**config.mk**
```make
export PLATFORM = ihp-sg13g2
export DESIGN_NAME = proc_alu_flat
export DESIGN_NICKNAME = d
export VERILOG_FILES = /design/src/rtl/proc_alu_pkg.sv /design/src/rtl/proc_alu_if.sv /design/src/rtl/proc_alu_operand_mux.sv /design/src/rtl/proc_alu.sv /design/src/flat_wrapper.sv
export SDC_FILE = /design/constraint.sdc
export NUM_CORES = 1
export LEC_CHECK = 0
export BUFFER_PORTS_ARGS = -buffer_cell sg13g2_buf_2
export CORE_MARGIN = 20
export CORE_UTILIZATION = 30
export CTS_BUF_LIST = sg13g2_buf_8
export DETAILED_ROUTE_END_ITERATION = 8
export PLACE_DENSITY = 0.44
export RECOVER_POWER = 25
export SETUP_SLACK_MARGIN = 0.2
export SYNTH_ARGS = -nofsm -noshare
export SYNTH_HDL_FRONTEND = slang
export SYNTH_SLANG_ARGS = --single-unit
export TNS_END_PERCENT = 20
```
**constraint.sdc**
```tcl
create_clock -name clk -period 5.7 [get_ports clk]
set_input_delay 0.57 -clock clk [delete_from_list [all_inputs] [get_ports clk]]
set_output_delay 0.57 -clock clk [all_outputs]
set_load 0.01 [all_outputs]
```
**src/rtl/proc_alu_pkg.sv**
```systemverilog
// Shared ALU types: operation codes, operand source selects and flag bit positions.
// Imported by the interface, the operand mux and the ALU top.
package alu_pkg;

  typedef enum logic [2:0] {
    RA    = 3'b000,
    RB    = 3'b001,
    RADD  = 3'b010,
    RSUB  = 3'b011,
    RMULL = 3'b100
  } alu_func_t;

  typedef enum logic [1:0] {
    REG    = 2'b00,
    SW_7_0 = 2'b01,
    SW_8   = 2'b10,
    IMM    = 2'b11
  } alu_sel_t;

  localparam int FLAG_V = 3;
  localparam int FLAG_N = 2;
  localparam int FLAG_Z = 1;
  localparam int FLAG_C = 0;

endpackage

```
**src/rtl/proc_alu_if.sv**
```systemverilog
// ALU operand/control bundle and registered result/flags.
// The master drives operands and control; the slave (ALU) returns result and flags.
interface proc_alu_if #(parameter int n = 8);
  import alu_pkg::*;

  logic [n-1:0] a_in;
  logic [n-1:0] b_in;
  alu_func_t    func;
  alu_sel_t     a_sel;
  alu_sel_t     b_sel;
  logic [n:0]   switches;
  logic [n-1:0] immidiate;
  logic [n-1:0] result;
  logic [3:0]   flags;

  modport master (
    output a_in, b_in, func, a_sel, b_sel, switches, immidiate,
    input  result, flags
  );

  modport slave (
    input  a_in, b_in, func, a_sel, b_sel, switches, immidiate,
    output result, flags
  );

endinterface

```
**src/rtl/proc_alu_operand_mux.sv**
```systemverilog
// Combinational operand source select (register, switch byte, replicated SW[n], immediate).
// Zero latency, no backpressure; IMM_EN=0 makes IMM fall back to the register operand.
module alu_operand_mux
  import alu_pkg::*;
#(
  parameter int n      = 8,
  parameter bit IMM_EN = 1'b1
) (
  input  alu_sel_t     sel,
  input  logic [n-1:0] reg_dat,
  input  logic [n:0]   switches,
  input  logic [n-1:0] imm_dat,
  output logic [n-1:0] op_dat
);

  always_comb begin
    op_dat = reg_dat;
    case (sel)
      REG:     op_dat = reg_dat;
      SW_7_0:  op_dat = switches[n-1:0];
      SW_8:    op_dat = {n{switches[n]}};
      IMM:     op_dat = IMM_EN ? imm_dat : reg_dat;
      default: op_dat = reg_dat;
    endcase
  end

endmodule

```
**src/rtl/proc_alu.sv**
```systemverilog
// Single-cycle ALU (RA/RB/ADD/SUB/MULL) with registered result and {V,N,Z,C} flags; ALU_MUL_EN enables RMULL.
// Latency 1 cycle; no backpressure, a new operation is accepted every cycle.
module proc_alu
  import alu_pkg::*;
#(
  parameter int n = 8
) (
  input  logic          clk,
  input  logic          nReset,
  proc_alu_if.slave     bus
);

  logic [n-1:0] a_op;
  logic [n-1:0] b_op;

  alu_operand_mux #(.n(n), .IMM_EN(1'b0)) u_a_mux (
    .sel      (bus.a_sel),
    .reg_dat  (bus.a_in),
    .switches (bus.switches),
    .imm_dat  (bus.immidiate),
    .op_dat   (a_op)
  );

  alu_operand_mux #(.n(n), .IMM_EN(1'b1)) u_b_mux (
    .sel      (bus.b_sel),
    .reg_dat  (bus.b_in),
    .switches (bus.switches),
    .imm_dat  (bus.immidiate),
    .op_dat   (b_op)
  );

  logic [n:0]   sum;
  logic [n-1:0] diff;
  logic         a_msb;
  logic         b_msb;

  assign sum   = {1'b0, a_op} + {1'b0, b_op};
  assign diff  = a_op - b_op;
  assign a_msb = a_op[n-1];
  assign b_msb = b_op[n-1];

`ifdef ALU_MUL_EN
  // Low n bits of the product are the same for signed and unsigned operands.
  logic signed [n-1:0] mul_lo;
  assign mul_lo = $signed(a_op) * $signed(b_op);
`endif

  logic [n-1:0] res_nxt;
  logic [3:0]   flg_nxt;
  logic         v_nxt;
  logic         c_nxt;

  always_comb begin
    res_nxt = a_op;
    v_nxt   = 1'b0;
    c_nxt   = 1'b0;
    case (bus.func)
      RB: res_nxt = b_op;
      RADD: begin
        res_nxt = sum[n-1:0];
        c_nxt   = sum[n];
        v_nxt   = (a_msb == b_msb) && (sum[n-1] != a_msb);
      end
      RSUB: begin
        res_nxt = diff;
        // C reports signed A < B: N xor true signed overflow.
        c_nxt   = diff[n-1] ^ ((a_msb != b_msb) && (diff[n-1] != a_msb));
        v_nxt   = (a_msb != b_msb) && (diff[n-1] == a_msb);
      end
`ifdef ALU_MUL_EN
      RMULL: res_nxt = mul_lo;
`endif
      default: res_nxt = a_op;
    endcase

    flg_nxt         = 4'b0000;
    flg_nxt[FLAG_V] = v_nxt;
    flg_nxt[FLAG_N] = res_nxt[n-1];
    flg_nxt[FLAG_Z] = (res_nxt == '0);
    flg_nxt[FLAG_C] = c_nxt;
  end

  logic [n-1:0] result_q;
  logic [3:0]   flags_q;

  always_ff @(posedge clk) begin
    if (!nReset) begin
      result_q <= '0;
      flags_q  <= 4'b0000;
    end else begin
      result_q <= res_nxt;
      flags_q  <= flg_nxt;
    end
  end

  assign bus.result = result_q;
  assign bus.flags  = flags_q;

endmodule

```
**src/flat_wrapper.sv**
```systemverilog
// flat-port wrapper written by rule: the top's interface ports become plain ports
module proc_alu_flat import alu_pkg::*;
#(
  parameter int n = 8
)
  (clk, nReset, bus_a_in, bus_b_in, bus_func, bus_a_sel, bus_b_sel, bus_switches, bus_immidiate, bus_result, bus_flags);
  proc_alu_if #(.n(n)) bus_i ();
  input  logic clk;
  input  logic nReset;
  input wire logic [$bits(bus_i.a_in)-1:0] bus_a_in;
  input wire logic [$bits(bus_i.b_in)-1:0] bus_b_in;
  input wire logic [$bits(bus_i.func)-1:0] bus_func;
  input wire logic [$bits(bus_i.a_sel)-1:0] bus_a_sel;
  input wire logic [$bits(bus_i.b_sel)-1:0] bus_b_sel;
  input wire logic [$bits(bus_i.switches)-1:0] bus_switches;
  input wire logic [$bits(bus_i.immidiate)-1:0] bus_immidiate;
  output wire logic [$bits(bus_i.result)-1:0] bus_result;
  output wire logic [$bits(bus_i.flags)-1:0] bus_flags;
  assign bus_i.a_in = bus_a_in;
  assign bus_i.b_in = bus_b_in;
  assign bus_i.func = bus_func;
  assign bus_i.a_sel = bus_a_sel;
  assign bus_i.b_sel = bus_b_sel;
  assign bus_i.switches = bus_switches;
  assign bus_i.immidiate = bus_immidiate;
  assign bus_result = bus_i.result;
  assign bus_flags = bus_i.flags;
  proc_alu #(.n(n)) u_core (.clk(clk), .nReset(nReset), .bus(bus_i));
endmodule
```
**Word-level counts from Yosys, hierarchy flattened**

Index checks and enable logic that the tools add are counted.

- Flip-flop bits (word level): 12
- Input port bits: 42
- Output and inout port bits: 12
- Word-level logic and storage cells: 31

- Add/sub/neg operators: 2
- Equal/unequal tests: 14
- Muxes and demuxes: 5
- Bitwise gates (word level): 1
- Reductions and logical operators: 7

Operators with widths:

| kind | number |
|---|---|
| $pmux 8 s3 | 2 |
| $pmux 8 s4 | 1 |
| $add 8x8->9 | 1 |
| $eq 2x2->1 const B | 4 |
| $logic_not 8->1 | 1 |
| $sub 8x8->8 | 1 |
| $eq 3x2->1 const B | 2 |
| $eq 2x1->1 const B | 2 |
| $logic_not 2->1 | 2 |
| $pmux 1 s2 | 2 |
| $eq 3x1->1 const B | 1 |
| $logic_and 1x1->1 | 3 |
| $ne 1x1->1 | 3 |
| $eq 1x1->1 | 2 |
| $reduce_or 2->1 | 1 |
| $xor 1x1->1 | 1 |

**Depth between registers and ports, before layout**

Gate-level depths: netlist of run 1.

- Word-level depth: 8
- Mapped depth: 14
- Mapped depth without buffers: 11

**By module**

Synthesis of run 1 repeated with hierarchy kept, for this count alone.

- Cell total of the unflattened synthesis: 283
- Area total of the unflattened synthesis: 3746.4 sq um

Modules (own cells, without submodules):

| module | instances | cells an instance | area each (sq um) | sequential area each (sq um) |
|---|---|---|---|---|
| proc_alu | 1 | 246 | 2806.5 | 538.9 |
| alu_operand_mux (u_core.u_a_mux) | 1 | 27 | 544.3 | 0.0 |
| alu_operand_mux (u_core.u_b_mux) | 1 | 10 | 395.5 | 0.0 |

**Worst setup path after synthesis of run 1**

OpenSTA, ideal clock, no wires.

- Path type: input port to flip-flop
- Start: input bus_a_sel[0]
- End: register u_core.flags_q[1], in the netlist u_core.bus.flags[1]
- Library setup time: 0.119 ns
- Data arrival time: 2.208 ns
- Data required time: 5.581 ns
- Slack: 3.373 ns
- Stages: 13
- Path buffers: 2
- Path through: buf_8 > mux2_1 > mux2_1 > buf_4 > a21oi_2 > o21ai_1 > a221oi_1 > nor3_2 > o21ai_1 > mux2_1 > mux2_1 > a221oi_1 > and3_1

- Longest elaborated chain between the ends: 6
- Elaborated cells on any way between the ends: 10
- Those cells by class: 2 x add/sub; 3 x eq/ne; 2 x mux; 3 x reduce/logical

Ends and longest elaborated chain:

| element | line | text |
|---|---|---|
| start, declared | flat_wrapper.sv:13 | `input wire logic [$bits(bus_i.a_sel)-1:0] bus_a_sel;` |
| $eq 2x2->1 / $logic_not 2->1 (equally long branches) | proc_alu_operand_mux.sv:18 | `case (sel)` |
| $reduce_or 2->1 (no source line) | n/a |  |
| $pmux 8 s3 (*) | proc_alu_operand_mux.sv:18 |  |
| $sub 8x8->8 / $add 8x8->9 (equally long branches) | proc_alu.sv:38, proc_alu.sv:37 |  |
| $pmux 8 s3 (*) | proc_alu.sv:57 | `case (bus.func)` |
| $logic_not 8->1 (*) | proc_alu.sv:79 | `flg_nxt[FLAG_Z] = (res_nxt == '0);` |
| end signal, assigned | proc_alu.sv:92 | `flags_q <= flg_nxt;` |
| end, declared | proc_alu.sv:84 | `logic [3:0] flags_q;` |

Every way passes the cells marked *; elsewhere a longest branch is shown, timed or not.
A chain may end at the register's enable or synchronous reset.

**Worst setup path in the final report of run 1**

- Start: input bus_b_sel[0]
- End: register u_core.flags_q[1], in the netlist u_core.bus.flags[1]

- Longest elaborated chain between the ends: 5
- Elaborated cells on any way between the ends: 9
- Those cells by class: 2 x add/sub; 3 x eq/ne; 2 x mux; 2 x reduce/logical

Ends and longest elaborated chain:

| element | line | text |
|---|---|---|
| start, declared | flat_wrapper.sv:14 | `input wire logic [$bits(bus_i.b_sel)-1:0] bus_b_sel;` |
| $eq 2x2->1, or another cell as far along | proc_alu_operand_mux.sv:18 |  |
| $pmux 8 s4 (*) | proc_alu_operand_mux.sv:18 |  |
| $sub 8x8->8 / $add 8x8->9 (equally long branches) | proc_alu.sv:38, proc_alu.sv:37 |  |
| $pmux 8 s3 (*) | proc_alu.sv:57 |  |
| $logic_not 8->1 (*) | proc_alu.sv:79 |  |

Marked as above.

==> impl_metrics.ini, run 1 <==
[outcome]
run_status = completed

[pwr]
switching_share_pct = 30.8
cellInternalPower_mw = 0.216
vdd_ir_drop_max_uv = 593
total_power_mw = 0.313
p_switching_mw = 0.0964
power_frac_clock_pct = 18.2
cellPowerDensity_nw_per_um2 = 78.8
seq_power_share_pct = 36.4
share_comb_of_total_power_pct = 45.3
power_leakage_nw = 439

[floorplanning]
dieArea_sq_um = 21500
floorplan.initialDensity_pct = 31.4
die-height_microns = 147
tap_cells = 0
design.core.area_sq_um = 10900
io-pin-count = 54
placement_rows = 27
horizontal_die_dimension_microns = 147

[synth]
syn-mean-instance-area_sq_um = 12.3
synth.ff_latch_count = 11
synth_flop_cell = dfrbpq_1
post-synth-top-area-fraction_pct = 15.8
compound_gate_fraction_of_synth_area_pct = 20.6
synth_simple_gate_area_share_pct = 29.4
post_synth_xor_area_fraction_pct = 2.12
synth.cell_area_sq_um = 3420
synth_cell_types = 34
post-synth-top-count-cell = nor2_1
netlist.top_cell.by_area = dfrbpq_1
yosys-mux-area-fraction_pct = 22.7
cell_types_with_the_highest_counts_after_synthesis = nor2_1, mux2_1, inv_1, o21ai_1, a21oi_1
combinational_family_with_the_most_area_after_synthesis = simple AND/OR/NAND/NOR gates
ys_top_cells_by_area = dfrbpq_1, mux2_1, mux4_1
yosysSeqAreaShare_pct = 15.8
yosysWarningCount = 1
synthCells = 277

[sta]
setup_viol = 0
worst-slew-pin-transition_ns = 0.337
timing.setup.tns_ns = 0
rsz0062_at_grt = no
timing.final.hold_violations = 0
slew-limit-headroom_pct = 86.6
fmaxAchievable_mhz = 385
crit_share_post_route_pct = 45.6
report.final.slew_viol_count = 0
number_of_max_fanout_violations_in_the_final_report = 0
final.min_clock_period_ns = 2.60

[cells_and_area]
combined_area_of_the_multi_input_logic_cells_sq_um = 2560
n_antenna_cell = 0
flow.area_growth_from_synthesis_pct = 16.2
post_route_cells_drive_above_1_share_pct = 15.7
final.fill_count = 765
ff_latch_area_sq_um = 539
post_layout_net_count = 388

[setup_path]
cp.arrival_ns = 2.61
timing.critical_path.required_ns = 5.71
slowest_stage = a221oi_1
crit_path_start_kind = input pin
critPathMaxStageDelay_ns = 0.34
setup_crit_end_kind = flop
path_cells = buf_2 > mux4_1 > buf_1 > a21oi_2 > o21ai_1 > a221oi_1 > nor3_2 > o21ai_1 > mux2_1 > mux2_1 > a221oi_1 > and3_1
critical_path_peak_fanout = 8
criticalPathCategory = input pin to flop
setup.worst_path.start = bus_b_sel[0]

[place]
hpwl_microns = 6700
gp_congestion = 0.547
placement.io_buffers = 53

[detailed_routing]
drt-wirelength-per-cell_microns = 22.6
vias_per_cell = 5.83
dr.pass1.iters = 4
detail_route.wirelength_microns = 7790
drc = 0
drt_first_iter_violations = 58
vias_post_dr = 2012
final_antenna_net_count = 0

[min_path]
min_path_type = input pin to flop
worstHoldEndpoint = u_core.bus.flags[0]
timing.hold.worst.start = nReset
number_of_stages_on_the_worst_hold_path = 3

[global_routing]
grt_antenna_before_repair = 0
first_pass_grt_wire_length_microns = 12300
track_usage_pct = 4.86
grt_start_max_net_pins = 9
globalRouteOverflowTotal = 0
grt_pass1_vias = 2149

[clock_network]
cts-hold-fix-buffers = 0
cts_sinks = 11
cts_buffer_depth = 2
cts_post_setup_buffers_inserted = 0
cts-buffers-inserted = 3
clock_tree_from_tritoncts = built
cts_repair_resize_count = 0
htree_levels = 1
clk_pin_slew_ns = 0.03
cts_root_buf = buf_8

[flow_run]
maxCapViolations = 0
cell type report:
type                    instances  area share, %
clock buffers                   3           1.78
clock inverters                 1          0.137
inverters                      24           3.29
multi-input cells             226           64.4
flip-flops and latches         11           13.6
tie cells                      11           2.01
repair buffers                 69           14.8
per-layer routing:
metal / global-route usage (%) / part of all wire [%] / wire (microns) / up-vias
Metal2: 10.5 / 48 / 3770 / 885
Metal1: - / - / - / 1120
Metal5: 0 / 0 / 0 / -
Metal3: 9.06 / 51 / 4000 / 7
Metal4: 0 / 0.24 / 19 / 0
worst max path at each step:
stage,to,slack (ns),cells past startpoint
after global routing,u_core.bus.flags[1],2.89,12
final,u_core.bus.flags[1],3.10,12
after global placement,u_core.bus.flags[1],3.02,12
after floorplan,u_core.bus.flags[1],3.37,13
after CTS,u_core.bus.flags[1],3.10,12
after detailed placement,u_core.bus.flags[1],2.97,12
layout by cell type (no fill, tap or decap), drive strengths merged, types with 7 or more instances in the layout:
cell type,synthesis,routed
a21oi,24,24
buf,15,72
nand2b,8,8
nand3,7,7
o21ai,24,24
tiehi,1,11
nor3,13,13
nand2,22,22
nor2,40,40
and2,8,8
a221oi,11,11
dfrbpq,11,11
inv,24,25
mux2,26,26
mux4,8,8
state kept, by name (all words and copies together), names as in the netlist:
name	flops
u_core.bus.flags	4
u_core.bus.result	7
cell families (layout without fill, tap and decap cells):
family                 after synthesis  in the layout
AND/OR/NAND/NOR                    119            119
AO/OA/AOI/OAI                       68             68
buffers and inverters               39             97
multiplexers                        34             34
flip-flops                          11             11
XOR/XNOR                             5              5
other                                1             11
through the flow:
step | cells | cell area [sq um] | util, % | hold slack (ns) | setup WS [ns]
detailed placement | 341 | 3910 | 35.9 | 0.799 | 2.97
global placement | 341 | 3910 | 35.9 | 0.799 | 3.02
finish | 345 | 3970 | 36.5 | 0.672 | 3.10
floorplan | 287 | 3490 | - | 0.668 | 3.37
CTS | 345 | 3980 | 36.6 | 0.674 | 3.10
global route | 345 | 3970 | 36.5 | 0.681 | 2.89
worst max-delay path, delay by kind of cell:
kind / cells / cell delay [ns]
buffers and inverters: 2 / 0.31
AOI/OAI and AO/OA: 5 / 0.83
and+or+nand+nor: 2 / 0.26
muxes: 3 / 0.62
power by group through the flow:
| stage | registers [mW] | clock network (mW) | logic, mW |
|---|---|---|---|
| global placement | 0.115 | 0 | 0.143 |
| global route | 0.114 | 0.0615 | 0.159 |
| finish | 0.114 | 0.0571 | 0.142 |
| CTS | 0.114 | 0.0581 | 0.143 |
| floorplan | 0.117 | 0 | 0.106 |
| detailed placement | 0.115 | 0 | 0.143 |
Note: power is estimated with default switching activity, not from simulation.
==> run 2: changes to the inputs <==
--- a/config.mk
+++ b/config.mk
@@ -5,12 +5,13 @@
 export SDC_FILE = /design/constraint.sdc
 export NUM_CORES = 1
 export LEC_CHECK = 0
+export ABC_AREA = 1
 export BUFFER_PORTS_ARGS = -buffer_cell sg13g2_buf_2
 export CORE_MARGIN = 20
 export CORE_UTILIZATION = 30
 export CTS_BUF_LIST = sg13g2_buf_8
 export DETAILED_ROUTE_END_ITERATION = 8
-export PLACE_DENSITY = 0.44
+export PLACE_DENSITY = 0.48
 export RECOVER_POWER = 25
 export SETUP_SLACK_MARGIN = 0.2
 export SYNTH_ARGS = -nofsm -noshare
==> constraint.sdc (replaced) <==
create_clock -name clk -period 2.12 [get_ports clk]
set_input_delay 0.212 -clock clk [delete_from_list [all_inputs] [get_ports clk]]
set_output_delay 0.212 -clock clk [all_outputs]
set_load 0.01 [all_outputs]
==> impl_metrics.ini, run 2 <==
[synth]
synth.cell_area_sq_um = 2660
netlist.top_cell.by_area = dfrbpq_1
syn-mean-instance-area_sq_um = 10.5
synth_simple_gate_area_share_pct = 55.2
post-synth-top-area-fraction_pct = 20.2
yosys-mux-area-fraction_pct = 0
ys_top_cells_by_area = dfrbpq_1, nand2_1, nand3_1
yosysSeqAreaShare_pct = 20.2
synth_flop_cell = dfrbpq_1
post_synth_xor_area_fraction_pct = 3.82
synthCells = 253
combinational_family_with_the_most_area_after_synthesis = simple AND/OR/NAND/NOR gates
synth_cell_types = 30
post-synth-top-count-cell = nand2_1
synth.ff_latch_count = 11
compound_gate_fraction_of_synth_area_pct = 10.4
yosysWarningCount = 1
cell_types_with_the_highest_counts_after_synthesis = nand2_1, inv_1, nand3_1, nor2_1, nand2_2

[pwr]
cellInternalPower_mw = 0.531
vdd_ir_drop_max_uv = 2370
power_leakage_nw = 326
share_comb_of_total_power_pct = 39.6
cellPowerDensity_nw_per_um2 = 227
seq_power_share_pct = 40.2
switching_share_pct = 29.8
power_frac_clock_pct = 20.2
p_switching_mw = 0.225

[detailed_routing]
detail_route.wirelength_microns = 6230
final_antenna_net_count = 0
vias_post_dr = 1694
dr.pass1.iters = 4
detail_route.wirelength.metal2_microns = 3170
metal4_length_microns = 5
vias_per_cell = 5.15
drt_first_iter_violations = 56
drc = 0
metal3_wire_len_microns = 3060
top_signal_layer_used = Metal4
drt-wirelength-per-cell_microns = 18.9

[place]
placement.io_buffers = 53
gp_congestion = 0.540
hpwl_microns = 5500

[floorplanning]
tap_cells = 0
design.core.area_sq_um = 8490
placement_rows = 24
dieArea_sq_um = 18000
floorplan.initialDensity_pct = 31.3
horizontal_die_dimension_microns = 134
die-height_microns = 134
io-pin-count = 54

[clock_network]
cts-buffers-inserted = 3
htree_levels = 1
clock_tree_from_tritoncts = built
cts_buffer_depth = 2
clk_pin_slew_ns = 0.03
cts-hold-fix-buffers = 0
cts_root_buf = buf_8
cts_sinks = 11

[cells_and_area]
ff_latch_area_sq_um = 539
most-common-layout-cells = buf_2, nand2_1, inv_1
final_core_utilization_pct = 39.2
final.fill_count = 615
n_antenna_cell = 0
post_layout_net_count = 372
flow.area_growth_from_synthesis_pct = 25.1
combined_area_of_the_multi_input_logic_cells_sq_um = 1850
largest_reg_flops = 7
layout.cells.most_common = buf_2
post_route_cells_drive_above_1_share_pct = 26.1

[setup_path]
critical_path_peak_fanout = 6
cp.arrival_ns = 1.76
crit_path_start_kind = input pin
timing.critical_path.required_ns = 2.12
setup_crit_end_kind = flop
criticalPathCategory = input pin to flop

[sta]
rsz0062_at_grt = yes
final.min_clock_period_ns = 1.75
number_of_max_fanout_violations_in_the_final_report = 0
timing.setup.tns_ns = 0
slew-limit-headroom_pct = 90.5
report.final.slew_viol_count = 0
timing.final.hold_violations = 0
fmaxAchievable_mhz = 571
worst-slew-pin-transition_ns = 0.237
setup_viol = 0
crit_share_post_route_pct = 82.6

[global_routing]
grt_start_max_net_pins = 9
grt_pass1_vias = 1795
track_usage_pct = 4.71
first_pass_grt_wire_length_microns = 9790
grt_antenna_before_repair = 0
globalRouteOverflowTotal = 0

[min_path]
min_path_type = input pin to flop

[outcome]
run_status = completed

[flow_run]
maxCapViolations = 0
-- run 2: cell types whose count changed in the layout (fill, tap and decap cells not counted), moves of 8 or more --
cell / delta
nand2_1: +28
nand3_1: +27
mux2_1: -26
nand2_2: +21
a21oi_1: -18
o21ai_1: -17
nor2_1: -15
inv_1: +10
mux4_1: -8
nor3_1: -8
-- run 2: layout make-up --
cell class	instances	share of cell area, %
multi-input cells	201	55.6
repair buffers	66	17.4
flip-flops and latches	11	16.2
inverters	36	6.10
tie cells	11	2.40
clock buffers	3	2.13
clock inverters	1	0.163
-- run 2: routing by layer --
layer | GRT usage, % | vias to the layer above
Metal5 | 0 | -
Metal2 | 10.7 | 721
Metal4 | 0 | 0
Metal3 | 8.42 | 4
Metal1 | - | 969
-- run 2: cell families (layout without fill, tap and decap cells) --
family | Yosys count | after routing
buffers and inverters | 40 | 106
xor gates and xnor gates | 7 | 7
and+or+nand+nor | 168 | 168
DFF | 11 | 11
other | 1 | 11
AOI/OAI and AO/OA | 26 | 26
-- run 2: path summary, 6_finish.rpt --
path                  slack, ns                   to  cells after the start          from
worst min-delay path       0.30  u_core.bus.flags[2]                      2        nReset
worst max-delay path       0.37  u_core.bus.flags[1]                     23  bus_b_sel[1]
-- run 2: per-stage QoR --
stage                     setup WS, ns  instance area (sq um)  cells  total power, mW  hold WS, ns
after floorplan                  0.497                   2730    263            0.519        0.302
after global placement           0.164                   3190    317            0.600        0.427
after detailed placement         0.172                   3190    317            0.599        0.432
after CTS                        0.302                   3260    321            0.754        0.299
after global routing             0.182                   3330    329            0.805        0.314
final                            0.369                   3330    329            0.757        0.296
-- run 2: timing repair --
item                                    4_1_cts  5_1_grt
endpoints found under the setup margin        0        4
resized for setup                             0        3
setup buffers                                 0        8
-- run 2: power groups by stage --
stage	Combinational [mW]	Clock (mW)	Sequential (mW)
floorplan	0.209	0	0.310
global placement	0.293	0	0.307
detailed placement	0.293	0	0.307
CTS	0.293	0.156	0.305
global route	0.337	0.163	0.305
finish	0.300	0.153	0.304
-- run 2: worst max-delay path, stage by stage --
cell	delay, ns
buf_2	0.09
buf_2	0.11
inv_1	0.03
nand2_1	0.04
nor2_1	0.04
nor2_1	0.07
nand2_2	0.09
inv_1	0.04
nor2_1	0.05
o21ai_1	0.14
nand2_2	0.08
nand2b_2	0.04
nand2_2	0.06
nand2_2	0.04
nand2_2	0.06
nand2_2	0.04
nand2_2	0.06
nand2_2	0.04
nand2_2	0.07
nand3_1	0.05
nand3_1	0.11
nor2_1	0.07
nor2b_2	0.10
==> run 3: changes to the inputs <==
--- a/config.mk
+++ b/config.mk
@@ -5,13 +5,13 @@
 export SDC_FILE = /design/constraint.sdc
 export NUM_CORES = 1
 export LEC_CHECK = 0
-export ABC_AREA = 1
+export ABC_AREA = 0
 export BUFFER_PORTS_ARGS = -buffer_cell sg13g2_buf_2
 export CORE_MARGIN = 20
 export CORE_UTILIZATION = 30
 export CTS_BUF_LIST = sg13g2_buf_8
 export DETAILED_ROUTE_END_ITERATION = 8
-export PLACE_DENSITY = 0.48
+export PLACE_DENSITY = 0.46
 export RECOVER_POWER = 25
 export SETUP_SLACK_MARGIN = 0.2
 export SYNTH_ARGS = -nofsm -noshare
==> constraint.sdc (replaced) <==
create_clock -name clk -period 1.6 [get_ports clk]
set_input_delay 0.16 -clock clk [delete_from_list [all_inputs] [get_ports clk]]
set_output_delay 0.16 -clock clk [all_outputs]
set_load 0.01 [all_outputs]
==> impl_metrics.ini, run 3 (synthesis results as in run 1) <==
[place]
pre_cts_ws_ns = -0.419
hpwl_microns = 7420
gp_congestion = 0.538
placed_cell_area_sq_um = 4600
placement.io_buffers = 53

[flow_run]
maxCapViolations = 0

[cells_and_area]
postLayoutCellArea_sq_um = 4830
post_layout_net_count = 482
most-common-layout-cells = buf_1, buf_2, nor2_1
n_antenna_cell = 0
post_route_cells_drive_above_1_share_pct = 19.8
largest_reg_flops = 7
final.fill_count = 730
layout.cells.most_common = buf_1
final_core_utilization_pct = 44.4
flow.area_growth_from_synthesis_pct = 41.3

[floorplanning]
dieArea_sq_um = 21500
io-pin-count = 54
floorplan.initialDensity_pct = 31.4
horizontal_die_dimension_microns = 147
die-height_microns = 147
tap_cells = 0
design.core.area_sq_um = 10900
placement_rows = 27

[outcome]
violations = setup timing
run_status = finished with violations

[sta]
crit_share_post_route_pct = 114
slew-limit-headroom_pct = 89.5
setup_viol = 7
number_of_max_fanout_violations_in_the_final_report = 0
final.min_clock_period_ns = 1.83
report.final.slew_viol_count = 0
rsz0062_at_grt = yes
timing.final.hold_violations = 0
postLayoutSetupSlackWorst_ns = -0.231
worst-slew-pin-transition_ns = 0.264
fmaxAchievable_mhz = 546

[detailed_routing]
final_antenna_net_count = 0
drt_first_iter_violations = 79
vias_per_cell = 5.28
vias_post_dr = 2320
dr.pass1.iters = 4
detail_route.wirelength_microns = 8480
drt-wirelength-per-cell_microns = 19.3
drc = 0

[setup_path]
cp_common_cell = mux2_1
path_cells = buf_16 > buf_4 > mux2_1 > mux2_1 > or2_1 > a221oi_1 > buf_2 > nor3_2 > o21ai_1 > mux2_1 > mux2_1 > a221oi_1 > and3_1
cp.arrival_ns = 1.84
criticalPathCategory = input pin to flop
timing.critical_path.required_ns = 1.61
setup_crit_end_kind = flop
critical_path_peak_fanout = 7
critPathMaxStageDelay_ns = 0.20
crit_path_start_kind = input pin
slowest_stage = mux2_1

[clock_network]
htree_levels = 1
clock_tree_from_tritoncts = built
cts_buffer_depth = 2
cts-buffers-inserted = 3
cts_sinks = 11
cts_root_buf = buf_8
clk_pin_slew_ns = 0.03

[global_routing]
track_usage_pct = 5.45
globalRouteOverflowTotal = 0
grt_antenna_before_repair = 0
grt_start_max_net_pins = 9
first_pass_grt_wire_length_microns = 14000
grt_pass1_vias = 2496

[pwr]
cellPowerDensity_nw_per_um2 = 260
total_power_mw = 1.26
power_leakage_nw = 395
vdd_ir_drop_max_uv = 4040

[min_path]
min_path_type = input pin to flop
==> run 3: cell count changes in the layout (fill, tap and decap cells not counted), moves of 6 or more <==
cell / previous run / this run
mux2_1: 0 / 25
nand2_2: 22 / 2
buf_2: 51 / 62
buf_1: 14 / 95
nor2_1: 25 / 36
nand2_1: 49 / 20
inv_1: 35 / 24
a21oi_1: 5 / 20
or2_1: 0 / 6
o21ai_1: 7 / 24
nor3_1: 4 / 10
a221oi_1: 4 / 11
nand3_1: 34 / 7
mux4_1: 0 / 8
==> run 3: critical path: cells and delay by family <==
family                 cells  cell delay, ns
muxes                      4            0.63
and+or+nand+nor            3            0.32
buffers and inverters      3            0.28
AOI/OAI and AO/OA          3            0.41
==> run 3: layout make-up <==
cell class	instances	area (sq um)	share of cell area, %
flip-flops and latches	11	539	11.2
clock buffers	3	70.8	1.46
tie cells	11	79.8	1.65
repair buffers	163	1390	28.7
inverters	24	132	2.74
clock inverters	1	5.44	0.113
multi-input cells	226	2620	54.1
==> run 3: repair_timing <==
item                       CTS  global route
pin swaps                   17            13
setup endpoints to repair   10            10
hold buffers                 0             0
cloned                       0             0
gates resized for setup     17             8
setup buffers                3             3
==> run 3: routing by layer <==
layer / global-route usage (%) / part of all wire [%] / routed length [microns]
Metal4: 0 / 0.75 / 64
Metal5: 0 / 0 / 0
Metal2: 12.5 / 50 / 4200
Metal3: 9.61 / 50 / 4210
==> run 3: power breakdown <==
part | switching, mW | internal, mW
sequential | 0.00317 | 0.403
combinational | 0.321 | 0.326
clock | 0.0644 | 0.140
==> run 3: through the flow <==
stage	hold WS, ns	TNS [ns]	std cells
detailed placement	0.389	-2.67	429
global placement	0.389	-2.39	429
floorplan	0.258	-0.848	287
finish	0.252	-0.963	439
global route	0.283	-1.94	439
CTS	0.258	-1.09	436
==> run 3: worst paths after layout <==
| path | from | to | slack (ns) | depth (start not counted) |
|---|---|---|---|---|
| worst min-delay path | nReset | u_core.bus.flags[0] | 0.25 | 3 |
| worst max-delay path | bus_a_sel[0] | u_core.bus.flags[1] | -0.23 | 13 |
